===== src/rtl/pc_seq_pkg.sv =====
// Shared types and constants for the fetch-stage PC sequencer.
package pc_seq_pkg;

    typedef enum logic [1:0] {
        RUN       = 2'd0,
        MEMWAIT   = 2'd1,
        REDIRPEND = 2'd2
    } seq_state_t;

    localparam logic [31:0] RESET_VECTOR = 32'h0000_0000;
    localparam logic [4:0]  REG_ZERO     = 5'd0;

endpackage


===== src/rtl/load_use_detect.sv =====
// Combinational load-use hazard detector between the EX load and the ID source registers.
module load_use_detect
    import pc_seq_pkg::*;
(
    input  logic       idex_mem_read,
    input  logic [4:0] idex_rt,
    input  logic [4:0] ifid_rs,
    input  logic [4:0] ifid_rt,
    output logic       load_use
);

    // A load into r0 never produces a real dependency.
    assign load_use = idex_mem_read && (idex_rt != REG_ZERO) &&
                      ((idex_rt == ifid_rs) || (idex_rt == ifid_rt));

endmodule


===== src/rtl/pc_sequencer.sv =====
// Fetch-stage PC sequencer: advance/hold/redirect decision plus IF/ID and ID/EX controls.
// Optional macro PC_SEQ_STATS_EN enables the StallCycles/FlushCount counters.
module pc_sequencer
    import pc_seq_pkg::*;
#(
    parameter int unsigned WAIT_LIMIT = 15,
    parameter int unsigned CNT_W      = 4
) (
    input  logic        Clk,
    input  logic        Reset,
    input  logic [31:0] PCPlus4,
    input  logic [31:0] BranchTarget,
    input  logic        Redirect,
    input  logic        IDEX_MemRead,
    input  logic [4:0]  IDEX_Rt,
    input  logic [4:0]  IFID_Rs,
    input  logic [4:0]  IFID_Rt,
    input  logic        IMemReady,
    input  logic        DMemReady,
    output logic [31:0] NextAddress,
    output logic        PCWrite,
    output logic        IFIDWrite,
    output logic        IFIDFlush,
    output logic        IDEXBubble,
    output logic        WaitTimeout,
    output logic [31:0] StallCycles,
    output logic [31:0] FlushCount
);

    localparam logic [CNT_W-1:0] CNT_LIMIT = CNT_W'(WAIT_LIMIT);
    localparam logic [CNT_W-1:0] CNT_ONE   = CNT_W'(1);

    seq_state_t       state_q, state_d;
    logic [31:0]      hold_q, hold_d;
    logic [CNT_W-1:0] cnt_q, cnt_d, cnt_inc;
    logic             timeout_q;
    logic             load_use;
    logic             mem_busy;

    load_use_detect u_load_use (
        .idex_mem_read (IDEX_MemRead),
        .idex_rt       (IDEX_Rt),
        .ifid_rs       (IFID_Rs),
        .ifid_rt       (IFID_Rt),
        .load_use      (load_use)
    );

    assign mem_busy = !IMemReady || !DMemReady;
    assign cnt_inc  = (cnt_q == CNT_LIMIT) ? cnt_q : cnt_q + CNT_ONE;

    always_ff @(posedge Clk or negedge Reset) begin
        if (!Reset) begin
            state_q   <= RUN;
            hold_q    <= RESET_VECTOR;
            cnt_q     <= '0;
            timeout_q <= 1'b0;
        end else begin
            state_q   <= state_d;
            hold_q    <= hold_d;
            cnt_q     <= cnt_d;
            timeout_q <= timeout_q || (cnt_d == CNT_LIMIT);
        end
    end

    // Mealy next-state and control outputs.
    always_comb begin
        state_d     = state_q;
        hold_d      = hold_q;
        cnt_d       = cnt_q;
        NextAddress = PCPlus4;
        PCWrite     = 1'b0;
        IFIDWrite   = 1'b0;
        IFIDFlush   = 1'b0;
        IDEXBubble  = 1'b0;

        case (state_q)
            RUN, MEMWAIT: begin
                if (mem_busy) begin
                    cnt_d = (state_q == RUN) ? CNT_ONE : cnt_inc;
                    if (Redirect && !load_use) begin
                        hold_d  = BranchTarget;
                        state_d = REDIRPEND;
                    end else begin
                        state_d = MEMWAIT;
                    end
                end else begin
                    state_d = RUN;
                    cnt_d   = '0;
                    if (load_use) begin
                        // Branch operands are not valid yet, so a redirect waits.
                        IDEXBubble = 1'b1;
                    end else if (Redirect) begin
                        NextAddress = BranchTarget;
                        PCWrite     = 1'b1;
                        IFIDWrite   = 1'b1;
                        IFIDFlush   = 1'b1;
                    end else begin
                        PCWrite   = 1'b1;
                        IFIDWrite = 1'b1;
                    end
                end
            end
            REDIRPEND: begin
                if (mem_busy) begin
                    cnt_d = cnt_inc;
                end else begin
                    NextAddress = hold_q;
                    PCWrite     = 1'b1;
                    IFIDWrite   = 1'b1;
                    IFIDFlush   = 1'b1;
                    state_d     = RUN;
                    cnt_d       = '0;
                end
            end
            default: begin
                state_d = RUN;
                cnt_d   = '0;
            end
        endcase

        if (!Reset) begin
            NextAddress = RESET_VECTOR;
            PCWrite     = 1'b0;
            IFIDWrite   = 1'b0;
            IFIDFlush   = 1'b1;
            IDEXBubble  = 1'b1;
        end
    end

    assign WaitTimeout = timeout_q;

`ifdef PC_SEQ_STATS_EN
    logic [31:0] stall_q, flush_q;

    always_ff @(posedge Clk or negedge Reset) begin
        if (!Reset) begin
            stall_q <= '0;
            flush_q <= '0;
        end else begin
            if (!PCWrite)  stall_q <= stall_q + 32'd1;
            if (IFIDFlush) flush_q <= flush_q + 32'd1;
        end
    end

    assign StallCycles = stall_q;
    assign FlushCount  = flush_q;
`else
    assign StallCycles = '0;
    assign FlushCount  = '0;
`endif

endmodule

===== config.mk =====
export PLATFORM = asap7
export DESIGN_NAME = pc_sequencer
export DESIGN_NICKNAME = d
export VERILOG_FILES = /design/src/rtl/pc_seq_pkg.sv /design/src/rtl/load_use_detect.sv /design/src/rtl/pc_sequencer.sv
export SDC_FILE = /design/constraint.sdc
export NUM_CORES = 1
export LEC_CHECK = 0
export CAP_MARGIN = 0
export CORE_ASPECT_RATIO = 0.75
export CORE_UTILIZATION = 55
export CORNER = BC
export CTS_BUF_LIST = BUFx16f_ASAP7_75t_R
export CTS_CLUSTER_DIAMETER = 30
export DETAILED_ROUTE_END_ITERATION = 7
export DONT_BUFFER_PORTS = 1
export GPL_TIMING_DRIVEN = 1
export PLACE_DENSITY = 0.83
export SLEW_MARGIN = 20
export SYNTH_ARGS = -nofsm -noshare
export SYNTH_HDL_FRONTEND = slang
export SYNTH_HIERARCHICAL = 1
export SYNTH_MINIMUM_KEEP_SIZE = 0
export SYNTH_SLANG_ARGS = --single-unit

===== constraint.sdc =====
# times in ps, capacitances in fF
create_clock -name Clk -period 455 [get_ports Clk]
set_input_delay 0 -clock Clk [delete_from_list [all_inputs] [get_ports Clk]]
set_output_delay 0 -clock Clk [all_outputs]
set_load 10 [all_outputs]

==> results of run 1 <==
## layout by cell type (no fill, tap or decap), types with 2 or more instances in the layout
master	synthesis	layout
BUFx2_ASAP7_75t_R	85	100
TIELOx1_ASAP7_75t_R	1	64
DFFASRHQNx1_ASAP7_75t_R	39	39
TIEHIx1_ASAP7_75t_R	1	39
INVx1_ASAP7_75t_R	37	38
OA21x2_ASAP7_75t_R	38	38
AND3x1_ASAP7_75t_R	35	35
AND2x2_ASAP7_75t_R	32	32
AO32x1_ASAP7_75t_R	32	32
AO21x2_ASAP7_75t_R	29	29
XNOR2x2_ASAP7_75t_R	7	7
XNOR2x1_ASAP7_75t_R	5	5
BUFx16f_ASAP7_75t_R	0	5
OR3x1_ASAP7_75t_R	2	2
AOI211x1_ASAP7_75t_R	2	2
NAND2x1_ASAP7_75t_R	2	2
OR4x2_ASAP7_75t_R	2	2
AO21x1_ASAP7_75t_R	2	2
OR2x2_ASAP7_75t_R	2	2
OA211x2_ASAP7_75t_R	2	2
AND5x1_ASAP7_75t_R	2	2
## flip-flops by register name (all words and copies together), names as in the netlist
| register | flops |
|---|---|
| state_q | 2 |
| hold_q | 32 |
| cnt_q | 4 |
| WaitTimeout | 1 |
## cell type report
cell class	instances	area [sq um]	area share [%]
clock buffers	5	1.60	3.03
well taps	56	1.63	3.08
repair buffers	100	7.29	13.8
clock inverters	1	0.0437	0.0826
flip-flops and latches	39	14.8	27.9
tie cells	103	4.51	8.51
inverters	38	1.72	3.25
multi-input cells	203	21.4	40.4
## worst min path at each step
| stage | from | to | cells past startpoint |
|---|---|---|---|
| after floorplan | Reset | WaitTimeout$_DFF_PN0_ | 0 |
| after global placement | Reset | state_q[1]$_DFFE_PN0P_ | 0 |
| after detailed placement | Reset | state_q[1]$_DFFE_PN0P_ | 0 |
| after CTS | BranchTarget[0] | hold_q[0]$_DFFE_PN0P_ | 3 |
| after global routing | BranchTarget[18] | hold_q[18]$_DFFE_PN0P_ | 4 |
| final | Reset | state_q[1]$_DFFE_PN0P_ | 2 |
## cell families after synthesis
group                  synth area share [%]
AO/OA/AOI/OAI                          26.1
XOR/XNOR                               4.43
buffers and inverters                  19.5
flip-flops                             32.8
other                                 0.194
AND/OR/NAND/NOR                        16.9
## cells in the mapped netlist, drive strengths merged, types with 2 or more instances
cell type  count  share of area, %
AND3          35               6.8
BUF           92                16
OR3            2              0.39
AND2          32               6.2
AND5           2              0.52
OA21          38               8.6
OA211          2              0.52
AO21          31               7.0
INV           38               3.8
DFFASRHQN     39                33
AO32          32               8.3
OR2            3              0.65
AOI211         2              0.78
NAND2          2              0.39
OR4            3              0.74
XNOR2         12               4.4
## routing by layer
layer  global-route usage (%)  up-vias
M1                          -     1345
M2                       21.1     1839
M3                       20.4      442
M4                       6.14      113
M5                       4.55        0
M6                          0        0
M7                          0        -
## critical path, delay by kind of cell (launching register included)
kind | cells | cell delay, ps
AND/OR/NAND/NOR | 2 | 178
flip-flops | 1 | 71
## timing repair
action | in CTS | in global routing
hold buffers | 99 | 1
hold endpoints to repair | 73 | 1
endpoints found under the setup margin | 0 | 0
## stage by stage
step | worst slack [ps] | cells | hold slack, ps | power, mW | instance area [sq um]
2_1_floorplan | 255 | 475 | -16.9 | 0.434 | 49.5
3_3_place_gp | 210 | 439 | -15.5 | 0.420 | 44.0
3_5_place_dp | 207 | 439 | -15.8 | 0.424 | 44.0
4_1_cts | 173 | 544 | 0.427 | 0.619 | 52.9
5_1_grt | 162 | 545 | 4.39 | 0.637 | 53.0
6_report | 167 | 545 | 4.21 | 0.620 | 53.0
## where the power goes
| group | total (mW) | internal [mW] | switching [mW] |
|---|---|---|---|
| Clock | 0.149 | 0.100 | 0.0485 |
| Combinational | 0.297 | 0.129 | 0.168 |
| Sequential | 0.174 | 0.158 | 0.0160 |
| Total | 0.620 | 0.388 | 0.232 |
==> results.rst, run 1 <==
.. list-table::
   :header-rows: 1

   * - Metric
     - Value
   * - Outcome
     - completed
   * - First-pass GRT wire length
     - 1.70 mm
   * - End of the worst register-to-register path
     - hold_q[1]$_DFFE_PN0P_
   * - Final weighted congestion in routability-driven placement
     - 0.544
   * - Cell count after synthesis
     - 374
   * - Count of input and output buffers
     - 0
   * - Final core occ
     - 67.2%
   * - Sum of routed wire segments on M2
     - 315 microns
   * - Number of I/O pins
     - 186
   * - Post-synth ARST share
     - 100%
   * - Count of maximum capacitance violations
     - 0
   * - Critical Path Sink Type
     - primary output
   * - Worst setup path class
     - reg2out
   * - Routed length on M3
     - 473 microns
   * - Unique cell type count in the Yosys netlist
     - 33
   * - Routed vias
     - 3,739
   * - Leak Pwr
     - 27.9 nW
   * - Number of DRC markers in iteration 0
     - 60
   * - Clock Skew
     - 2.75 ps
   * - Area grow syn2layout
     - 17.6%
   * - Setup Fix Bufs, Post-CTS
     - 0
   * - Most used flip-flop cell after synthesis
     - DFFASRHQNx1_ASAP7_75t_R
   * - Worst path required time
     - 455 ps
   * - Detailed Routing Iterations Pass 1
     - 4
   * - Crit share post-route
     - 63.3%
   * - Number of placement rows
     - 28
   * - RSZ-0062 raised after global routing
     - no
   * - Filler cell count
     - 407
   * - Startpoint of the most critical setup path
     - state_q[1]$_DFFE_PN0P_
   * - Final routed DRC violation total
     - 0
   * - Half-perimeter wire length of the detailed placement result
     - 709 microns
   * - Highest ir drop seen on vdd
     - 0.00408 V
   * - CP cell instances
     - OR3x1 -> NAND3x1
   * - Flip-flop and latch count after synthesis
     - 39
   * - Worst hold-check path type
     - in2async
   * - Diodes inserted
     - 0
   * - GRT Overall Usage
     - 10.6%
   * - Final Hold Viols
     - 0
   * - Highest layer used for signal routing
     - M5
   * - Clock tree from TritonCTS
     - done
   * - Post-synthesis sequential area ratio
     - 32.8%
   * - Number of nets at the end of the flow
     - 575
   * - Post-cts gate resize count
     - 0
   * - Total Neg Setup Slack
     - 0 ps
   * - Fmax
     - 3.47 GHz
   * - Initial core utilization
     - 57.2%
   * - Vias in the first global route
     - 3,701
   * - H-tree levels
     - 2
   * - Routed vias/inst
     - 6.86
   * - Post-synthesis instance area
     - 45.1 sq um
   * - Worst relative slew slack
     - 41.4%
   * - Routed WL
     - 1.09 mm
   * - Clock tree sinks
     - 39
   * - Vert. Die Dim
     - 9.84 microns
   * - Gr ovfl total
     - 0
   * - Power per cell area
     - 11,700 nW/um^2
   * - Critical path arrival
     - 288 ps
   * - Worst Tran Pin Value
     - 188 ps
   * - Tmin final
     - 288 ps
   * - Pin count of the biggest net entering global routing
     - 40
   * - Slowest cell delay on critical path
     - 95 ps
   * - Clock slew at reported path FFs
     - 9 ps
   * - CTS buffer count
     - 5
   * - Crit start category
     - flip-flop
   * - Pins Over Slew Limit
     - 0
   * - Synthesis warning total
     - 33
   * - Critical path peak fanout
     - 33
   * - Insertion delay to the later sink of the worst-skew pair
     - 31 ps
   * - Routed length per placed instance
     - 2.00 microns
   * - Count of antenna-violating nets left after detailed routing
     - 0
   * - Slowest stage cell on the critical path
     - OR3x1_ASAP7_75t_R
   * - Overall die area
     - 122 sq um
   * - Core Area
     - 78.8 sq um
   * - Syn avg cell area
     - 0.120 sq um
   * - Startpoint of the worst register-to-register path
     - state_q[1]$_DFFE_PN0P_
   * - Capture point of the worst path
     - IFIDFlush
   * - Slack of the worst reg-to-reg path
     - 238 ps
   * - Cell depth of the worst flop-to-flop path
     - 4
   * - DIE WIDTH
     - 12.5 microns
   * - Clock tree root driver cell
     - BUFx16f_ASAP7_75t_R
   * - Share of layout cells above drive strength 1
     - 45.0%
   * - Setup violation total in the final timing report
     - 0
   * - Number of buffers between clock root and the deepest sink
     - 2
   * - M4 wire len
     - 214 microns
Power figures use the tool's default switching activity.
==> run 2, diff against run 1 <==
==> constraint.sdc (replaced) <==
# times in ps, capacitances in fF
create_clock -name Clk -period 300 [get_ports Clk]
set_input_delay 0 -clock Clk [delete_from_list [all_inputs] [get_ports Clk]]
set_output_delay 0 -clock Clk [all_outputs]
set_load 10 [all_outputs]
==> run 2 against run 1 <==
Net effect:
- critical path type unchanged
- clock power increased by 58%
- cell count increased by 0.73%
- largest cell class unchanged
- highest routed layer unchanged
- utilization increased by 0.46 points
- largest power group unchanged
==> results.rst, run 2 (synthesis results as in run 1) <==
.. list-table::
   :header-rows: 1

   * - Metric
     - Value
   * - Outcome
     - completed
   * - Critical Path Sink Type
     - primary output
   * - Worst Tran Pin Value
     - 129 ps
   * - Total area of multi-input combinational cells
     - 21.4 sq um
   * - Worst setup path class
     - reg2out
   * - Routed WL
     - 1.10 mm
   * - Setup violation total in the final timing report
     - 0
   * - DIE WIDTH
     - 12.5 microns
   * - Crit start category
     - flip-flop
   * - Final routed DRC violation total
     - 0
   * - Final weighted congestion in routability-driven placement
     - 0.546
   * - CTS buffer count
     - 5
   * - Routed length per placed instance
     - 2.01 microns
   * - Core Area
     - 78.8 sq um
   * - Critical path peak fanout
     - 18
   * - Crit share post-route
     - 86.3%
   * - H-tree levels
     - 2
   * - Flip-flop and latch area
     - 14.8 sq um
   * - First-pass GRT wire length
     - 1.70 mm
   * - Final core occ
     - 67.7%
   * - Pins Over Slew Limit
     - 0
   * - Routed vias/inst
     - 6.97
   * - Critical path arrival
     - 259 ps
   * - Area after detailed placement
     - 44.3 sq um
   * - Leak Pwr
     - 28.4 nW
   * - Area grow syn2layout
     - 18.4%
   * - Number of DRC markers in iteration 0
     - 121
   * - Power per cell area
     - 17,800 nW/um^2
   * - Registers with the highest flip-flop counts
     - hold_q (32), cnt_q (4), state_q (2)
   * - Routed vias
     - 3,825
   * - Biggest register
     - hold_q
   * - Highest ir drop seen on vdd
     - 0.00667 V
   * - Fmax
     - 3.86 GHz
   * - Flip-flop count of the largest register, all copies and words added
     - 32
   * - Clock Skew
     - 2.29 ps
   * - Clock tree root driver cell
     - BUFx16f_ASAP7_75t_R
   * - Insertion delay to the later sink of the worst-skew pair
     - 31 ps
   * - Clock tree sinks
     - 39
   * - Half-perimeter wire length of the detailed placement result
     - 725 microns
   * - Worst path required time
     - 300 ps
   * - Number of I/O pins
     - 186
   * - Total Neg Setup Slack
     - 0 ps
   * - Final non-filler cell area
     - 53.3 sq um
   * - Count of input and output buffers
     - 0
   * - Share of layout cells above drive strength 1
     - 45.6%
   * - Worst hold-check path type
     - in2async
   * - Commonest non-fill, non-tap cell in the layout
     - BUFx2_ASAP7_75t_R
   * - GRT Overall Usage
     - 10.6%
   * - Detailed Routing Iterations Pass 1
     - 4
   * - Gr ovfl total
     - 0
   * - Number of nets at the end of the flow
     - 577
   * - Cell depth of the worst flop-to-flop path
     - 5
   * - Number of buffers between clock root and the deepest sink
     - 2
   * - Tmin final
     - 259 ps
   * - Vias in the first global route
     - 3,714
   * - Clock slew at reported path FFs
     - 8 ps
   * - Total Power
     - 952 uW
   * - Clock tree from TritonCTS
     - done
   * - Most used cells in the layout excluding fill and tap cells
     - 100 x BUFx2_ASAP7_75t_R, 64 x TIELOx1_ASAP7_75t_R, 39 x DFFASRHQNx1_ASAP7_75t_R, 39 x TIEHIx1_ASAP7_75t_R, 38 x OA21x2_ASAP7_75t_R
   * - Worst relative slew slack
     - 59.7%
   * - Count of antenna-violating nets left after detailed routing
     - 0
   * - Filler cell count
     - 403
   * - Overall die area
     - 122 sq um
   * - RSZ-0062 raised after global routing
     - no
   * - Pin count of the biggest net entering global routing
     - 40
   * - Number of placement rows
     - 28
   * - Final Hold Viols
     - 0
   * - Initial core utilization
     - 57.2%
   * - Vert. Die Dim
     - 9.84 microns
   * - Count of maximum capacitance violations
     - 0
   * - Diodes inserted
     - 0
[run 2: cell type report]
| type | instances | area share (%) |
|---|---|---|
| Inverter | 38 | 3.23 |
| Clock inverter | 3 | 0.328 |
| Tap cell | 56 | 3.06 |
| Multi-Input combinational cell | 203 | 40.1 |
| Clock buffer | 5 | 3.01 |
| Sequential cell | 39 | 27.7 |
| Timing Repair Buffer | 102 | 14.1 |
| Tie cell | 103 | 8.45 |
[run 2: what timing repair did]
action,in CTS,in global routing
endpoints found under the hold margin,73,0
hold buffers,100,0
resized for setup,0,0
setup buffers,0,0
[run 2: final timing paths]
kind / from / end / slack (ps)
worst max-delay path: state_q[1]$_DFFE_PN0P_ / NextAddress[22] / 41
worst min-delay path: Reset / WaitTimeout$_DFF_PN0_ / 5
worst max register to register: state_q[1]$_DFFE_PN0P_ / hold_q[1]$_DFFE_PN0P_ / 81
worst min register to register: cnt_q[3]$_DFF_PN0_ / cnt_q[3]$_DFF_PN0_ / 46
max in group asynchronous: Reset / hold_q[8]$_DFFE_PN0P_ / 268
min in group Clk: BranchTarget[18] / hold_q[18]$_DFFE_PN0P_ / 7
[run 2: metrics by stage]
stage               std cells  hold slack, ps  setup slack, ps
floorplan                 475           -16.9             99.9
global placement          441           -14.2             85.7
detailed placement        441           -14.0             81.9
CTS                       549            4.89             47.5
global route              549            5.76             37.6
finish                    549            4.52             41.0
[run 2: per-layer routing]
layer	routed length (microns)	part of all wire [%]	up-vias	GRT usage, %
M5	93	8.4	0	4.89
M1	-	-	1349	-
M3	491	45	434	20.5
M4	207	19	116	6.33
M7	0	0	-	0
M2	310	28	1926	20.4
M6	0	0	0	0
[run 2: power by group]
| part | leakage [nW] | internal [mW] | switching (mW) | total, mW |
|---|---|---|---|---|
| clock | 1.73 | 0.155 | 0.0812 | 0.236 |
| combinational | 22.3 | 0.197 | 0.255 | 0.452 |
| sequential | 4.44 | 0.240 | 0.0242 | 0.264 |
[run 2: worst max-delay path: stages (launching register included)]
cell	delay, ps
DFFASRHQNx1_ASAP7_75t_R	71
OR3x1_ASAP7_75t_R	64
BUFx6f_ASAP7_75t_R	31
AND3x1_ASAP7_75t_R	19
OA21x2_ASAP7_75t_R	30
==> run 3, diff against run 2 <==
--- a/config.mk
+++ b/config.mk
@@ -5,6 +5,7 @@
 export SDC_FILE = /design/constraint.sdc
 export NUM_CORES = 1
 export LEC_CHECK = 0
+export ABC_AREA = 1
 export CAP_MARGIN = 0
 export CORE_ASPECT_RATIO = 0.75
 export CORE_UTILIZATION = 55
==> run 3 against run 2 <==
Net effect:
- register-to-register slack gained 16 ps
- global-route usage grew 0.70 points
- sequential share of layout area shrank 4.9 points
- non-clock buffer count grew 11
- critical endpoint is now NextAddress[7]
==> results.rst, run 3 <==
.. list-table::
   :header-rows: 1

   * - Metric
     - Value
   * - Flip-flop and latch count after synthesis
     - 39
   * - Part of the total power dissipated in combinational logic
     - 50.8%
   * - Clock slew at reported path FFs
     - 9 ps
   * - Post-synthesis instance area
     - 53.4 sq um
   * - Flip-flop count of the largest register, all copies and words added
     - 32
   * - Worst slack after detailed placement
     - 69.3 ps
   * - Biggest register
     - hold_q
   * - Number of placement rows
     - 31
   * - Net switching share of the total power
     - 44.1%
   * - Worst Tran Pin Value
     - 159 ps
   * - Final weighted congestion in routability-driven placement
     - 0.569
   * - GRT Overall Usage
     - 11.3%
   * - Diodes inserted
     - 0
   * - Total Power
     - 1.02 mW
   * - Final Hold Viols
     - 0
   * - Number of DRC markers in iteration 0
     - 64
   * - CP cell instances
     - NOR2x2 -> INVx2 -> AOI21x1 -> INVx3 -> NAND2x1 -> AOI21x1 -> BUFx6f
   * - Setup violation total in the final timing report
     - 0
   * - Final core occ
     - 68.3%
   * - Commonest non-fill, non-tap cell in the layout
     - AOI21x1_ASAP7_75t_R
   * - Pin count of the biggest net entering global routing
     - 40
   * - Area grow syn2layout
     - 21.4%
   * - Cell internal pwr
     - 568 uW
   * - RSZ-0062 raised after global routing
     - no
   * - Post-synthesis sequential area ratio
     - 27.7%
   * - Share of layout cells above drive strength 1
     - 24.3%
   * - CTS Hold Buffers Added
     - 69
   * - Post-cts gate resize count
     - 0
   * - Leak Pwr
     - 34.0 nW
   * - Synthesis warning total
     - 33
   * - Outcome
     - completed
   * - Tmin final
     - 242 ps
   * - Worst setup path class
     - reg2out
   * - Number of I/O pins
     - 186
   * - Overall die area
     - 141 sq um
   * - Net load switching power
     - 448 uW
   * - Routed WL
     - 1.31 mm
   * - Insertion delay to the later sink of the worst-skew pair
     - 32 ps
   * - Count of input and output buffers
     - 0
   * - Count leader, synth
     - AOI21x1_ASAP7_75t_R
   * - Critical path buffer and inverter count
     - 3
   * - Power per cell area
     - 15,700 nW/um^2
   * - Routed length per placed instance
     - 2.02 microns
   * - Pins Over Slew Limit
     - 0
   * - Top-area cell type share of the netlist area
     - 27.7%
   * - DIE WIDTH
     - 13.4 microns
   * - Initial core utilization
     - 56.3%
   * - Count of antenna-violating nets left after detailed routing
     - 0
   * - Gr ovfl total
     - 0
   * - Yosys top cell by area
     - DFFASRHQNx1_ASAP7_75t_R
   * - Cell types with the largest area share after synthesis
     - DFFASRHQNx1_ASAP7_75t_R 28%, AOI21x1_ASAP7_75t_R 18%, BUFx2_ASAP7_75t_R 11%
   * - Clock tree from TritonCTS
     - done
   * - Cell family with most CP delay
     - buffers and inverters
   * - Clock Skew
     - 2.24 ps
   * - Routed vias/inst
     - 6.78
   * - Final Hold Slack
     - 1.92 ps
   * - Critical path arrival
     - 242 ps
   * - Worst relative slew slack
     - 50.3%
   * - Count of maximum capacitance violations
     - 0
   * - Routed vias
     - 4,417
   * - Post-synth ARST share
     - 100%
   * - Detailed Routing Iterations Pass 1
     - 4
   * - Registers with the highest flip-flop counts
     - hold_q (32), cnt_q (4), state_q (2)
   * - CTS buffer count
     - 5
   * - Syn avg cell area
     - 0.116 sq um
   * - Clock network fraction of total power
     - 23.3%
   * - Unique cell type count in the Yosys netlist
     - 28
   * - Number of buffers between clock root and the deepest sink
     - 2
   * - H-tree levels
     - 2
   * - Number of nets at the end of the flow
     - 673
   * - Critical Path Sink Type
     - primary output
   * - First-pass GRT wire length
     - 2.04 mm
   * - Clock tree root driver cell
     - BUFx16f_ASAP7_75t_R
   * - Setup Fix Bufs, Post-CTS
     - 0
   * - Half-perimeter wire length of the detailed placement result
     - 949 microns
   * - Worst hold-check path type
     - in2reg
   * - Worst path required time
     - 300 ps
   * - Vias in the first global route
     - 4,259
   * - Crit start category
     - flip-flop
   * - Clock tree sinks
     - 39
   * - Total Neg Setup Slack
     - 0 ps
   * - Most frequent CP cell
     - AOI21x1_ASAP7_75t_R
   * - Crit share post-route
     - 80.7%
   * - Highest ir drop seen on vdd
     - 0.00445 V
   * - Critical path peak fanout
     - 17
   * - Relative contribution of sequential cells to total power
     - 25.9%
   * - Vert. Die Dim
     - 10.5 microns
   * - Top post-synthesis cells by count
     - 82 x AOI21x1_ASAP7_75t_R, 78 x BUFx2_ASAP7_75t_R, 56 x INVx1_ASAP7_75t_R
   * - Final setup margin
     - 57.9 ps
   * - Core Area
     - 94.9 sq um
   * - Fmax
     - 4.13 GHz
   * - Cell count after synthesis
     - 460
   * - Most used flip-flop cell after synthesis
     - DFFASRHQNx1_ASAP7_75t_R
   * - Slowest stage cell on the critical path
     - DFFASRHQNx1_ASAP7_75t_R
   * - Final routed DRC violation total
     - 0
   * - Filler cell count
     - 485
   * - Most used cells in the layout excluding fill and tap cells
     - 82 x AOI21x1_ASAP7_75t_R, 69 x BUFx2_ASAP7_75t_R, 64 x TIELOx1_ASAP7_75t_R, 57 x INVx1_ASAP7_75t_R
   * - Slowest cell delay on critical path
     - 56 ps
## run 3: cell count changes in the layout (fill, tap and decap cells not counted), sizes merged, moves of 23 or more
cell / delta
AND2: -29
INV: +23
AO32: -32
NOR2: +29
OA21: -37
NAND2: +25
AND4: +33
AOI21: +81
## run 3: per-stage QoR
stage,instance area (sq um),cells
finish,64.9,651
global route,64.9,651
CTS,64.9,651
detailed placement,58.1,574
global placement,58.1,574
floorplan,57.8,561
## run 3: path summary, 6_finish.rpt
path / from / endpoint / slack, ps / cells past startpoint
worst max-delay path: state_q[1]$_DFFE_PN0P_ / NextAddress[7] / 58 / 7
worst min-delay path: BranchTarget[18] / hold_q[18]$_DFFE_PN0P_ / 2 / 4
worst max register to register: state_q[1]$_DFFE_PN0P_ / hold_q[21]$_DFFE_PN0P_ / 97 / 5
worst min register to register: WaitTimeout$_DFF_PN0_ / WaitTimeout$_DFF_PN0_ / 39 / 1
max in group asynchronous: Reset / hold_q[4]$_DFFE_PN0P_ / 267 / 2
min in group asynchronous: Reset / hold_q[21]$_DFFE_PN0P_ / 4 / 2
## run 3: area by class of cell
type / instances / area (sq um) / share of cell area [%]
clock inverter: 3 / 0.160 / 0.247
tap: 62 / 1.81 / 2.79
inverter: 61 / 2.78 / 4.29
multi-input combinational: 265 / 28.3 / 43.6
clock buffer: 5 / 1.60 / 2.47
timing repair buffer: 113 / 10.9 / 16.8
sequential: 39 / 14.8 / 22.8
tie: 103 / 4.51 / 6.95
## run 3: logic make-up after synthesis
kind of cell    count (synthesis)  share of synthesized area [%]
compound gates                139                           28.5
xor+xnor                       11                           3.44
buf+inv                       154                           19.2
flops                          39                           27.7
other cells                     2                          0.164
simple gates                  115                           21.0
## run 3: power by group through the flow
stage                     Clock (mW)  Combinational, mW  Sequential [mW]
final                          0.237              0.516            0.263
after global routing           0.245              0.533            0.266
after CTS                      0.236              0.513            0.263
after detailed placement           0              0.484            0.265
after global placement             0              0.477            0.264
after floorplan                    0              0.435            0.263
## run 3: worst register-to-register path, delay by kind of cell (launching register included)
| kind | cells | stage delay (ps) |
|---|---|---|
| buf+inv | 2 | 65 |
| flops | 1 | 57 |
| compound gates | 2 | 44 |
| simple gates | 1 | 23 |
## run 3: layer usage
metal  track usage (%)  up-vias  wire (microns)
M1                   -     1598               -
M2                24.1     2261             407
M3                21.2      432             596
M4                5.09      126             193
M5                5.18        0             115
M6                   0        0               0
M7                   0        -               0
